## config.mk

```make
export PLATFORM = asap7
export DESIGN_NAME = peg_input_encoder
export DESIGN_NICKNAME = d
export VERILOG_FILES = /design/src/rtl/peg_input_encoder.sv
export SDC_FILE = /design/constraint.sdc
export NUM_CORES = 1
export LEC_CHECK = 0
export BUFFER_PORTS_ARGS = -buffer_cell BUFx2_ASAP7_75t_R
export CELL_PAD_IN_SITES_DETAIL_PLACEMENT = 1
export CELL_PAD_IN_SITES_GLOBAL_PLACEMENT = 1
export CORE_ASPECT_RATIO = 1.1
export CORE_MARGIN = 1.2
export CORE_UTILIZATION = 50
export CORNER = BC
export CTS_CLUSTER_DIAMETER = 30
export DETAILED_ROUTE_END_ITERATION = 16
export PLACE_DENSITY = 0.93
export SYNTH_ARGS = -nofsm -noshare
export SYNTH_HDL_FRONTEND = slang
export SYNTH_SLANG_ARGS = --single-unit
```

## constraint.sdc

```tcl
# times in ps, capacitances in fF
create_clock -name clk -period 430 [get_ports clk]
set_input_delay 86 -clock clk [delete_from_list [all_inputs] [get_ports clk]]
set_output_delay 86 -clock clk [all_outputs]
set_load 0.5 [all_outputs]
```

## src/rtl/peg_input_encoder.sv

```systemverilog
// Player-side peg-entry encoder: debounces the confirm/undo keys into a 00/01/10
// code stream, latches the peg colour, and tracks turn, win and game-over.
module peg_input_encoder #(
  parameter int DEBOUNCE  = 250000,
  parameter int CNT_W     = 18,
  parameter int MIN_GAP   = 4,
  parameter int MAX_TURNS = 10
) (
  input  logic       clk,
  input  logic       reset,
  input  logic       key_confirm_n,
  input  logic       key_undo_n,
  input  logic [2:0] sw_color,
  input  logic [1:0] go,
  output logic [1:0] data,
  output logic [2:0] color_out,
  output logic [3:0] turn,
  output logic       won,
  output logic       game_over
);

  typedef enum logic [2:0] {WREL, IDLE, DEB, ACT, GAP} state_t;

  localparam logic [CNT_W-1:0] DEB_MAX   = CNT_W'(DEBOUNCE);
  localparam logic [CNT_W-1:0] GAP_LAST  = CNT_W'(MIN_GAP - 1);
  localparam logic [3:0]       LAST_TURN = 4'(MAX_TURNS - 1);
  localparam logic [1:0]       CODE_IDLE = 2'b00;
  localparam logic [1:0]       CODE_CONF = 2'b01;
  localparam logic [1:0]       CODE_UNDO = 2'b10;

  state_t           state, state_nxt;
  logic [CNT_W-1:0] cnt, cnt_nxt;
  logic [1:0]       data_nxt;
  logic [2:0]       color_nxt;
  logic             sel_undo, sel_nxt;
  logic [1:0]       conf_sync, undo_sync;
  logic [1:0]       go_q;
  logic             conf_pressed, undo_pressed, any_pressed, sel_pressed;
  logic             turn_done;

  // Synchronizers park at "released" so reset never fabricates a press.
  always_ff @(posedge clk) begin
    if (reset) begin
      conf_sync <= 2'b11;
      undo_sync <= 2'b11;
    end else begin
      // NOTE: non-blocking assignments keep the flop chain a true two-stage shift.
      conf_sync <= {conf_sync[0], key_confirm_n};
      undo_sync <= {undo_sync[0], key_undo_n};
    end
  end

  assign conf_pressed = ~conf_sync[1];
  assign undo_pressed = ~undo_sync[1];
  assign any_pressed  = conf_pressed | undo_pressed;
  assign sel_pressed  = sel_undo ? undo_pressed : conf_pressed;

  always_ff @(posedge clk) begin
    if (reset) begin
      state     <= WREL;
      cnt       <= '0;
      data      <= CODE_IDLE;
      color_out <= 3'b000;
      sel_undo  <= 1'b0;
    end else begin
      state     <= state_nxt;
      cnt       <= cnt_nxt;
      data      <= data_nxt;
      color_out <= color_nxt;
      sel_undo  <= sel_nxt;
    end
  end

  always_comb begin
    // NOTE: every output gets a default first, so no path can infer a latch.
    state_nxt = state;
    cnt_nxt   = cnt;
    data_nxt  = data;
    color_nxt = color_out;
    sel_nxt   = sel_undo;
    unique case (state)
      WREL: begin
        data_nxt = CODE_IDLE;
        if (any_pressed) begin
          cnt_nxt = '0;
        end else if (cnt == DEB_MAX) begin
          state_nxt = IDLE;
          cnt_nxt   = '0;
        end else begin
          cnt_nxt = cnt + 1'b1;
        end
      end
      IDLE: begin
        data_nxt = CODE_IDLE;
        cnt_nxt  = '0;
        if (!game_over && any_pressed) begin
          state_nxt = DEB;
          cnt_nxt   = CNT_W'(1);
          sel_nxt   = ~conf_pressed;  // confirm wins a tie
        end
      end
      DEB: begin
        data_nxt = CODE_IDLE;
        if (!sel_pressed) begin
          state_nxt = IDLE;
          cnt_nxt   = '0;
        end else if (cnt == DEB_MAX) begin
          state_nxt = ACT;
          cnt_nxt   = '0;
          data_nxt  = sel_undo ? CODE_UNDO : CODE_CONF;
          if (!sel_undo) color_nxt = sw_color;
        end else begin
          cnt_nxt = cnt + 1'b1;
        end
      end
      ACT: begin
        if (sel_pressed) begin
          cnt_nxt = '0;
        end else if (cnt == DEB_MAX) begin
          state_nxt = GAP;
          cnt_nxt   = '0;
          data_nxt  = CODE_IDLE;
        end else begin
          cnt_nxt = cnt + 1'b1;
        end
      end
      GAP: begin
        data_nxt = CODE_IDLE;
        if (cnt == GAP_LAST) begin
          state_nxt = any_pressed ? WREL : IDLE;
          cnt_nxt   = '0;
        end else begin
          cnt_nxt = cnt + 1'b1;
        end
      end
      default: begin
        state_nxt = WREL;
        cnt_nxt   = '0;
        data_nxt  = CODE_IDLE;
      end
    endcase
  end

  // A long go=01 pulse counts as a single turn completion.
  assign turn_done = (go == 2'b01) && (go_q != 2'b01);

  always_ff @(posedge clk) begin
    if (reset) begin
      go_q      <= 2'b00;
      turn      <= 4'd0;
      won       <= 1'b0;
      game_over <= 1'b0;
    end else begin
      go_q <= go;
      if (turn_done) begin
        if (turn < LAST_TURN) turn <= turn + 1'b1;
        else                  game_over <= 1'b1;
      end
      if (go == 2'b10) begin
        won       <= 1'b1;
        game_over <= 1'b1;
      end
    end
  end

endmodule

```

==> flow_summary.toml, run 1 <==
[synthesis]
ys_seq_area_share_pct = 43.48
syn_inst = 199
synth_comb_area_leader = "simple AND/OR/NAND/NOR gates"
synth_seq_cells = 39
syn-mean-instance-area_sq_um = 0.1314
yosysUniqueCellTypes = 28
ys_warn_count = 1
synth_nets = 208
synth_top_flop_cell = "DFFHQNx1"
synth_top_cell_by_area = "DFFHQNx1"
synthTopCellsByCount = "39 x DFFHQNx1, 24 x INVx1, 21 x AND3x1"
ys_async_sr_fraction_pct = 0
synthesis.area_sq_um = 26.16
synth_compound_area_share_pct = 14.16
synth_xor_area_share_pct = 3.735
synth_simple_gate_area_share_pct = 32.94
synth_top_area_share_pct = 43.48
yosysMostFrequentCell = "DFFHQNx1"
synth_fa_ha_area_share_pct = 0
ys_top_cells_by_area = "DFFHQNx1 43%, AND3x1 7.0%, NAND2x1 6.7%"

[min_path]
worstHoldPathCells = 1
hold_class = "flop to flop"
min_from = "undo_sync[0]"

[sta]
fin_crit_sh_pct = 59.58
drv_slew = 0
whs_ps = 28.04
worst_slack_ps = 173.8
setup_violations = 0
fin_skew_ps = 3.593
slew_headroom_pct = 78.36
worst_pin_slew_ps = 69.25
finalHoldViolCount = 0
layout_min_cycle_time_ps = 256.2
finalSetupTns_ps = 0
rsz0062_at_grt = "false"
clock.fmax_mhz = 3903

[route]
antenna_left = 0
drt-m2-wl_um = 179
first_pass_iters = 2
wl_um = 430
route.m3.wl_um = 204
vias_per_cell = 6.204
wire_per_inst_um = 1.564
drtIter0Drc = 47
vias = 1706
drc_errors = 0
m4_length_um = 25

[worst_setup_path]
cpPeakStageDelay_ps = 58
cp_num_cells = 6
critPathBufInv = 0
endpoint_kind = "flop"
reg2reg_from = "cnt[0]"
critPathLaunch = "cnt[0]"
setup.worst_path.class = "flop to flop"
slowest_stage = "DFFHQNx1"
ff2ff_path_depth = 6
worst_setup_path_start_kind = "flop"
required_ps = 461
cp_cell_sequence = "OR5x1 > OR5x1 > OR3x2 > OR4x1 > NAND2x1 > AND3x2"
r2r_slack_ps = 174
worstPathMaxFanout = 7
crit_arrival_ps = 288
crit_end = "cnt[16]"
reg2reg_to = "cnt[16]"
cpMostUsedCell = "OR5x1"
path_delay_family = "simple AND/OR/NAND/NOR gates"

[floorplan]
num_rows = 27
initial_core_util_pct = 52.73
coreArea_sq_um = 49.60
io-pin-count = 20
die_area_sq_um = 92.83
die_w_um = 9.296
die_y_um = 9.986

[power_and_ir_drop]
leakage_nw = 18.17
power_density_nw_per_um2 = 7887
peakVddDrop_mv = 1.338

[cells_and_area]
drive_above_1_share_pct = 32.58
multi_input_area_sq_um = 13.30
fin_nets = 229
fillers = 364
antennaDiodeCount = 0
area_growth_pct = 12.21
instances_no_fill = 275
regArea_sq_um = 11.37
fin_util_pct = 59.17

[grt]
grt_pass1_vias = 1672
grt_util_all_layers_pct = 6.029
grt_pass1_wl_um = 726
grt_overflow = 0
grt_max_degree = 19

[placed_design]
dpl.hpwl_um = 320.5
place_ws_ps = 173.8
dp.cells = 267
port_buffers = 19
gp_congestion = 0.5168

[clocking]
clk_pin_slew_ps = 27
cts_max_path_buffers = 2
clkLatencyLatePin_ps = 39
cts_setup_buffers = 0
htreeDepth = 2
holdBufCountCts = 0
tritoncts = "done"
cts_buffers = 5
clock_sinks = 39
root_buffer = "BUFx2"
post_cts_resize_count = 0

[run]
drv_cap = 0

[status]
status = "complete, no violations"
==> registers in the layout, indices dropped and copies added, names as in the netlist <==
name       flops
cnt           18
color_out      3
conf_sync      2
data           2
game_over      1
go_q           2
sel_undo       1
state          3
turn           4
undo_sync      2
won            1
==> cells in the final DEF, fill, tap and decap left out, types with 4 or more instances in the layout <==
cell type and n:
AND2x2 12, AND3x1 21, BUFx2 25, DFFHQNx1 39, INVx1 24, NAND2x1 20, NOR2x1 9, OA211x2 7
OA21x2 9, OAI21x1 6, OR2x2 8, OR3x1 9, OR4x1 5, OR5x1 4, XOR2x2 4
==> cells by family after synthesis <==
| group | after synthesis |
|---|---|
| xor gates and xnor gates | 6 |
| buffers and inverters | 29 |
| and+or+nand+nor | 94 |
| DFF | 39 |
| AOI/OAI and AO/OA | 31 |
==> per-stage QoR <==
| stage | power (mW) | instance area, sq um |
|---|---|---|
| global route | 0.2373 | 29.35 |
| CTS | 0.2328 | 29.35 |
| detailed placement | 0.1629 | 28.68 |
| finish | 0.2315 | 29.35 |
| floorplan | 0.1605 | 26.16 |
| global placement | 0.1627 | 28.68 |
==> worst min path at each step <==
stage and end:
6_report undo_sync[1], 4_1_cts undo_sync[1], 5_1_grt undo_sync[1], 3_5_place_dp undo_sync[1], 2_1_floorplan undo_sync[1], 3_3_place_gp undo_sync[1]
==> layer usage <==
| metal | global-route usage, % | up-vias | share of wire, % |
|---|---|---|---|
| M1 | - | 713 | - |
| M7 | 0 | - | 0 |
| M5 | 2.503 | 0 | 4.7 |
| M3 | 11.87 | 65 | 47 |
| M2 | 12.82 | 905 | 42 |
| M4 | 2.181 | 23 | 5.8 |
| M6 | 0 | 0 | 0 |
==> layout make-up <==
| type | instances | share of cell area, % |
|---|---|---|
| inverter | 24 | 3.577 |
| sequential | 39 | 38.75 |
| timing repair buffer | 19 | 4.719 |
| clock buffer | 8 | 2.285 |
| multi-input combinational | 131 | 45.31 |
| tap | 54 | 5.365 |
==> report_power, final <==
part,internal [mW],switching [mW]
clock,0.0298,0.0444
sequential,0.139,0.00329
combinational,0.00782,0.00759
Note: power is estimated with default switching activity, not from simulation.
==> run 2: changes to the inputs <==
Settings changed: ABC_AREA set to 1, CORE_UTILIZATION 50 to 43, PLACE_DENSITY 0.93 to 0.86.
Clock period 430 ps to 220 ps, I/O delays scaled along.
==> run 2 against run 1 <==
Compared with the run above:
- sequential share of layout area shrank 7.7 points
- worst hold slack lost 14 ps
- critical path depth grew 3
- first-iteration DRC count shrank 4.3%
- critical endpoint is now cnt[0]
- die area grew 32%
- clock-buffer cell count shrank 2
- design area grew 25%
- utilization shrank 9.1 points
- total power grew 110%
- via count grew 15%
- combinational power grew to 2.8 times the previous value
==> flow_summary.toml, run 2 <==
[sta]
fin_skew_ps = 4.202
rsz0062_at_grt = "false"
whs_ps = 13.67
worst_slack_ps = 7.691
fin_crit_sh_pct = 96.50
setup_violations = 0
finalSetupTns_ps = 0
finalHoldViolCount = 0
slew_headroom_pct = 82.32
worst_pin_slew_ps = 56.58
layout_min_cycle_time_ps = 212.3
clock.fmax_mhz = 4710
drv_slew = 0

[cells_and_area]
largest_register_ffs = 18
drive_above_1_share_pct = 29.72
top_register = "cnt"
reg_top3 = "cnt x18, turn x4"
instances_no_fill = 352
final_common_cell = "INVx1"
antennaDiodeCount = 0
fin_area_sq_um = 36.64
fillers = 519
area_growth_pct = 13.35
fin_util_pct = 50.10
fin_nets = 294
layout_common_cells = "45 x INVx1, 39 x DFFHQNx1, 27 x NAND2x1"

[route]
antenna_left = 0
drc_errors = 0
m4_length_um = 20
wl_um = 521
drt-m2-wl_um = 201
first_pass_iters = 2
wire_per_inst_um = 1.480
route.m3.wl_um = 282
vias_per_cell = 5.565
vias = 1959
drtIter0Drc = 45

[synthesis]
syn-mean-instance-area_sq_um = 0.1273
synth_top_cell_by_area = "DFFHQNx1"
synthesis.area_sq_um = 32.32
synth_seq_cells = 39
synthTopCellsByCount = "45 x INVx1, 39 x DFFHQNx1, 27 x NAND2x1"
synth_top_flop_cell = "DFFHQNx1"
ys_async_sr_fraction_pct = 0
synth_top_area_share_pct = 35.18
ys_seq_area_share_pct = 35.18
yosysMostFrequentCell = "INVx1"
synth_nets = 263
syn_inst = 254
ys_warn_count = 1
yosysUniqueCellTypes = 31
ys_top_cells_by_area = "DFFHQNx1 35%, NAND2x1 7.3%, NOR2x1 7.0%"

[placed_design]
port_buffers = 19
place_ws_ps = 13.19
dp.cells = 344
gp_congestion = 0.5231
dpl.hpwl_um = 434.7
post_dp_cell_area_sq_um = 35.87

[clocking]
root_buffer = "BUFx2"
post_cts_resize_count = 0
clock_sinks = 39
tritoncts = "done"
clkLatencyLatePin_ps = 41
holdBufCountCts = 0
cts_setup_buffers = 0
cts_buffers = 5
clk_pin_slew_ps = 30
htreeDepth = 2
cts_max_path_buffers = 2

[worst_setup_path]
critPathLaunch = "cnt[6]"
crit_arrival_ps = 240
reg2reg_from = "cnt[6]"
ff2ff_path_depth = 9
worst_setup_path_start_kind = "flop"
cp_cell_sequence = "NAND2x1 > NOR2x1 > NAND2x2 > NOR2x2 > NAND2x2 > AND2x4 > OAI21x1 > BUFx3 > OAI22x1"
crit_end = "cnt[0]"
slowest_stage = "DFFHQNx1"
setup.worst_path.class = "flop to flop"
reg2reg_to = "cnt[0]"
cpMostUsedCell = "NAND2x2"
required_ps = 248
endpoint_kind = "flop"
cpPeakStageDelay_ps = 55
r2r_slack_ps = 8
worstPathMaxFanout = 8

[floorplan]
die_area_sq_um = 122.6
die_y_um = 11.49
num_rows = 33
initial_core_util_pct = 44.20
die_w_um = 10.67
io-pin-count = 20
coreArea_sq_um = 73.13

[status]
status = "complete, no violations"

[min_path]
hold_class = "primary input to flop"

[power_and_ir_drop]
power_mw = 0.4863
peakVddDrop_mv = 2.746
power_density_nw_per_um2 = 13270
leakage_nw = 22.04

[grt]
grt_pass1_vias = 2086
grt_max_degree = 14
grt_pass1_wl_um = 914
grt_util_all_layers_pct = 5.763
grt_overflow = 0

[run]
drv_cap = 0
run 2: cell types whose count changed in the layout (fill, tap and decap cells not counted), moves of 6 or more:
cell / change
INVx1: +21
NOR2x1: +17
NOR2x2: +11
AND3x1: -9
BUFx3: +9
AOI21x1: +8
NAND2x1: +7
NAND3x1: +7
NOR3x1: +7
OR3x1: -7
AO21x1: +6
OA211x2: -6
OR2x2: -6
run 2: layer usage:
layer,global-route usage [%],vias to the layer above,part of all wire [%]
M7,0,-,0
M6,0,0,0
M5,2.226,0,3.3
M4,1.674,17,3.8
M3,12.60,37,54
M2,11.33,1050,39
M1,-,855,-
run 2: worst max-delay path: cells and delay by family (launching register included):
family | cells | cell delay (ps)
and+or+nand+nor | 6 | 91
buffers and inverters | 1 | 28
DFF | 1 | 55
AOI/OAI and AO/OA | 2 | 22
run 2: cell type report:
type / count / area, sq um / area share, %
Clock buffer: 6 / 0.5978 / 1.632
Clock inverter: 2 / 0.1750 / 0.4775
Inverter: 46 / 2.027 / 5.531
Multi-Input combinational cell: 165 / 18.37 / 50.14
Sequential cell: 39 / 11.37 / 31.04
Tap cell: 66 / 1.925 / 5.253
Timing Repair Buffer: 28 / 2.172 / 5.929
run 2: worst min path at each step:
| stage | slack [ps] | start | depth (start not counted) | end |
|---|---|---|---|---|
| after detailed placement | 31 | undo_sync[0] | 1 | undo_sync[1] |
| final | 14 | key_confirm_n | 2 | conf_sync[0] |
| after global placement | 31 | conf_sync[0] | 1 | conf_sync[1] |
| after floorplan | 30 | conf_sync[0] | 1 | conf_sync[1] |
| after CTS | 13 | key_confirm_n | 2 | conf_sync[0] |
| after global routing | 11 | key_undo_n | 2 | undo_sync[0] |
run 2: report_power, final:
part | internal (mW) | total, mW | leakage [nW] | switching, mW
registers | 0.271 | 0.275 | 6.28 | 0.00403
clock network | 0.0684 | 0.168 | 0.576 | 0.0994
logic | 0.0180 | 0.0437 | 15.2 | 0.0257
total | 0.357 | 0.486 | 22.0 | 0.129
run 2: cells by family (layout without fill, tap and decap cells):
kind of cell	count (synthesis)	in the layout	synth area share, %
AO/OA/AOI/OAI	41	41	13.94
buffers and inverters	50	82	7.984
XOR/XNOR	8	8	3.969
AND/OR/NAND/NOR	116	116	38.93
flip-flops	39	39	35.18
==> run 3: changes to the inputs <==
Settings changed: CORE_UTILIZATION 43 to 47, PLACE_DENSITY 0.86 to 0.88.
Clock period 220 ps to 215 ps, I/O delays scaled along.
==> run 3 against run 2 <==
Compared with the run above:
- utilization is 5.9 points higher
- combinational power is 3% higher
- sequential power is 2% higher
- first-iteration DRC count is 18% higher
- largest cell class unchanged
==> flow_summary.toml, run 3 (synthesis results as in run 2) <==
[floorplan]
io-pin-count = 20
coreArea_sq_um = 65.54
num_rows = 31
initial_core_util_pct = 49.32
die_y_um = 11.10
die_w_um = 10.31
die_area_sq_um = 114.4

[sta]
drv_slew = 0
finalHoldViolCount = 0
setup_violations = 0
slew_headroom_pct = 82.02
fin_skew_ps = 4.439
layout_min_cycle_time_ps = 205.4
finalSetupTns_ps = 0
whs_ps = 13.24
rsz0062_at_grt = "false"
worst_pin_slew_ps = 57.55
fin_crit_sh_pct = 95.55
clock.fmax_mhz = 4868

[clocking]
clkLatencyLatePin_ps = 40
cts_buffers = 5
clk_pin_slew_ps = 29
root_buffer = "BUFx2"
cts_max_path_buffers = 2
clock_sinks = 39
tritoncts = "done"
htreeDepth = 2

[cells_and_area]
final_common_cell = "INVx1"
area_growth_pct = 13.49
fin_nets = 297
reg_top3 = "cnt x18, turn x4"
layout_common_cells = "45 x INVx1, 37 x DFFHQNx1, 27 x NAND2x1"
drive_above_1_share_pct = 31.14
top_register = "cnt"
largest_register_ffs = 18
fillers = 479
antennaDiodeCount = 0

[run]
drv_cap = 0

[power_and_ir_drop]
leakage_nw = 22.53
power_density_nw_per_um2 = 12640
peakVddDrop_mv = 3.187

[status]
status = "complete, no violations"

[min_path]
hold_class = "primary input to flop"
min_from = "sw_color[0]"

[worst_setup_path]
cpMostUsedCell = "OAI21x1"
worstPathMaxFanout = 13
path_delay_family = "simple AND/OR/NAND/NOR gates"
cpPeakStageDelay_ps = 51
crit_arrival_ps = 233
critPathLaunch = "state[2]"
endpoint_kind = "flop"
slowest_stage = "DFFHQNx1"
r2r_slack_ps = 10
setup.worst_path.class = "flop to flop"
reg2reg_from = "state[2]"
cp_cell_sequence = "INVx2 > OR3x1 > NOR2x1 > OAI21x1 > NAND2x2 > OAI21x1 > BUFx6f > AOI211x1"
critPathBufInv = 2
required_ps = 243
worst_setup_path_start_kind = "flop"

[placed_design]
port_buffers = 19
gp_congestion = 0.5579
dpl.hpwl_um = 443.8

[grt]
grt_max_degree = 14
grt_util_all_layers_pct = 6.121
grt_overflow = 0
grt_pass1_wl_um = 923
grt_pass1_vias = 2123

[route]
antenna_left = 0
vias_per_cell = 5.755
first_pass_iters = 3
wl_um = 537
drtIter0Drc = 53
wire_per_inst_um = 1.530
drc_errors = 0
vias = 2020
run 3: stage by stage:
step | worst slack (ps) | util, % | power, mW | instance area (sq um) | cells
finish | 9.578 | 55.97 | 0.4637 | 36.68 | 351
CTS | 6.293 | 55.80 | 0.4665 | 36.57 | 350
global placement | 14.24 | 54.91 | 0.3364 | 35.98 | 342
detailed placement | 10.58 | 54.91 | 0.3373 | 35.98 | 342
global route | 0.3318 | 55.97 | 0.4773 | 36.68 | 351
floorplan | 10.27 | - | 0.3298 | 32.32 | 254
run 3: power breakdown:
group	switching, mW	internal, mW
registers	0.00400	0.277
logic	0.0264	0.0186
clock network	0.0950	0.0427
run 3: cell type report:
| type | instances | area [sq um] | area share, % |
|---|---|---|---|
| multi-input combinational | 165 | 18.37 | 50.08 |
| sequential | 39 | 11.40 | 31.08 |
| timing repair buffer | 31 | 2.493 | 6.796 |
| inverter | 46 | 2.027 | 5.525 |
| tap | 62 | 1.808 | 4.928 |
| clock buffer | 6 | 0.4374 | 1.192 |
| clock inverter | 2 | 0.1458 | 0.3975 |
run 3: final timing paths:
check                       to  cells past startpoint
setup / recovery       cnt[14]                      8
hold / removal    color_out[0]                      3
setup reg to reg       cnt[14]                      8
hold reg to reg   undo_sync[1]                      1
run 3: worst register-to-register path: stages (launching register included):
cell and delay, ps:
DFFHQNx1 51, INVx2 15, OR3x1 33, NOR2x1 14
OAI21x1 16, NAND2x2 13, OAI21x1 11, BUFx6f 21
AOI211x1 20
run 3: metal layers:
layer  vias up  GRT usage (%)  share of wire, %  routed length [um]
M1         861              -                 -                   -
M2        1093          12.19                39                 209
M3          47          13.43                54                 288
M4          19          1.870               4.1                  22
M5           0          2.045               3.0                  16
M6           0              0                 0                   0
M7           -              0                 0                   0
run 3: what timing repair did:
action	in CTS	in global routing
endpoints found under the setup margin	0	6
resized for setup	0	2
setup buffers	0	1
hold buffers	0	0
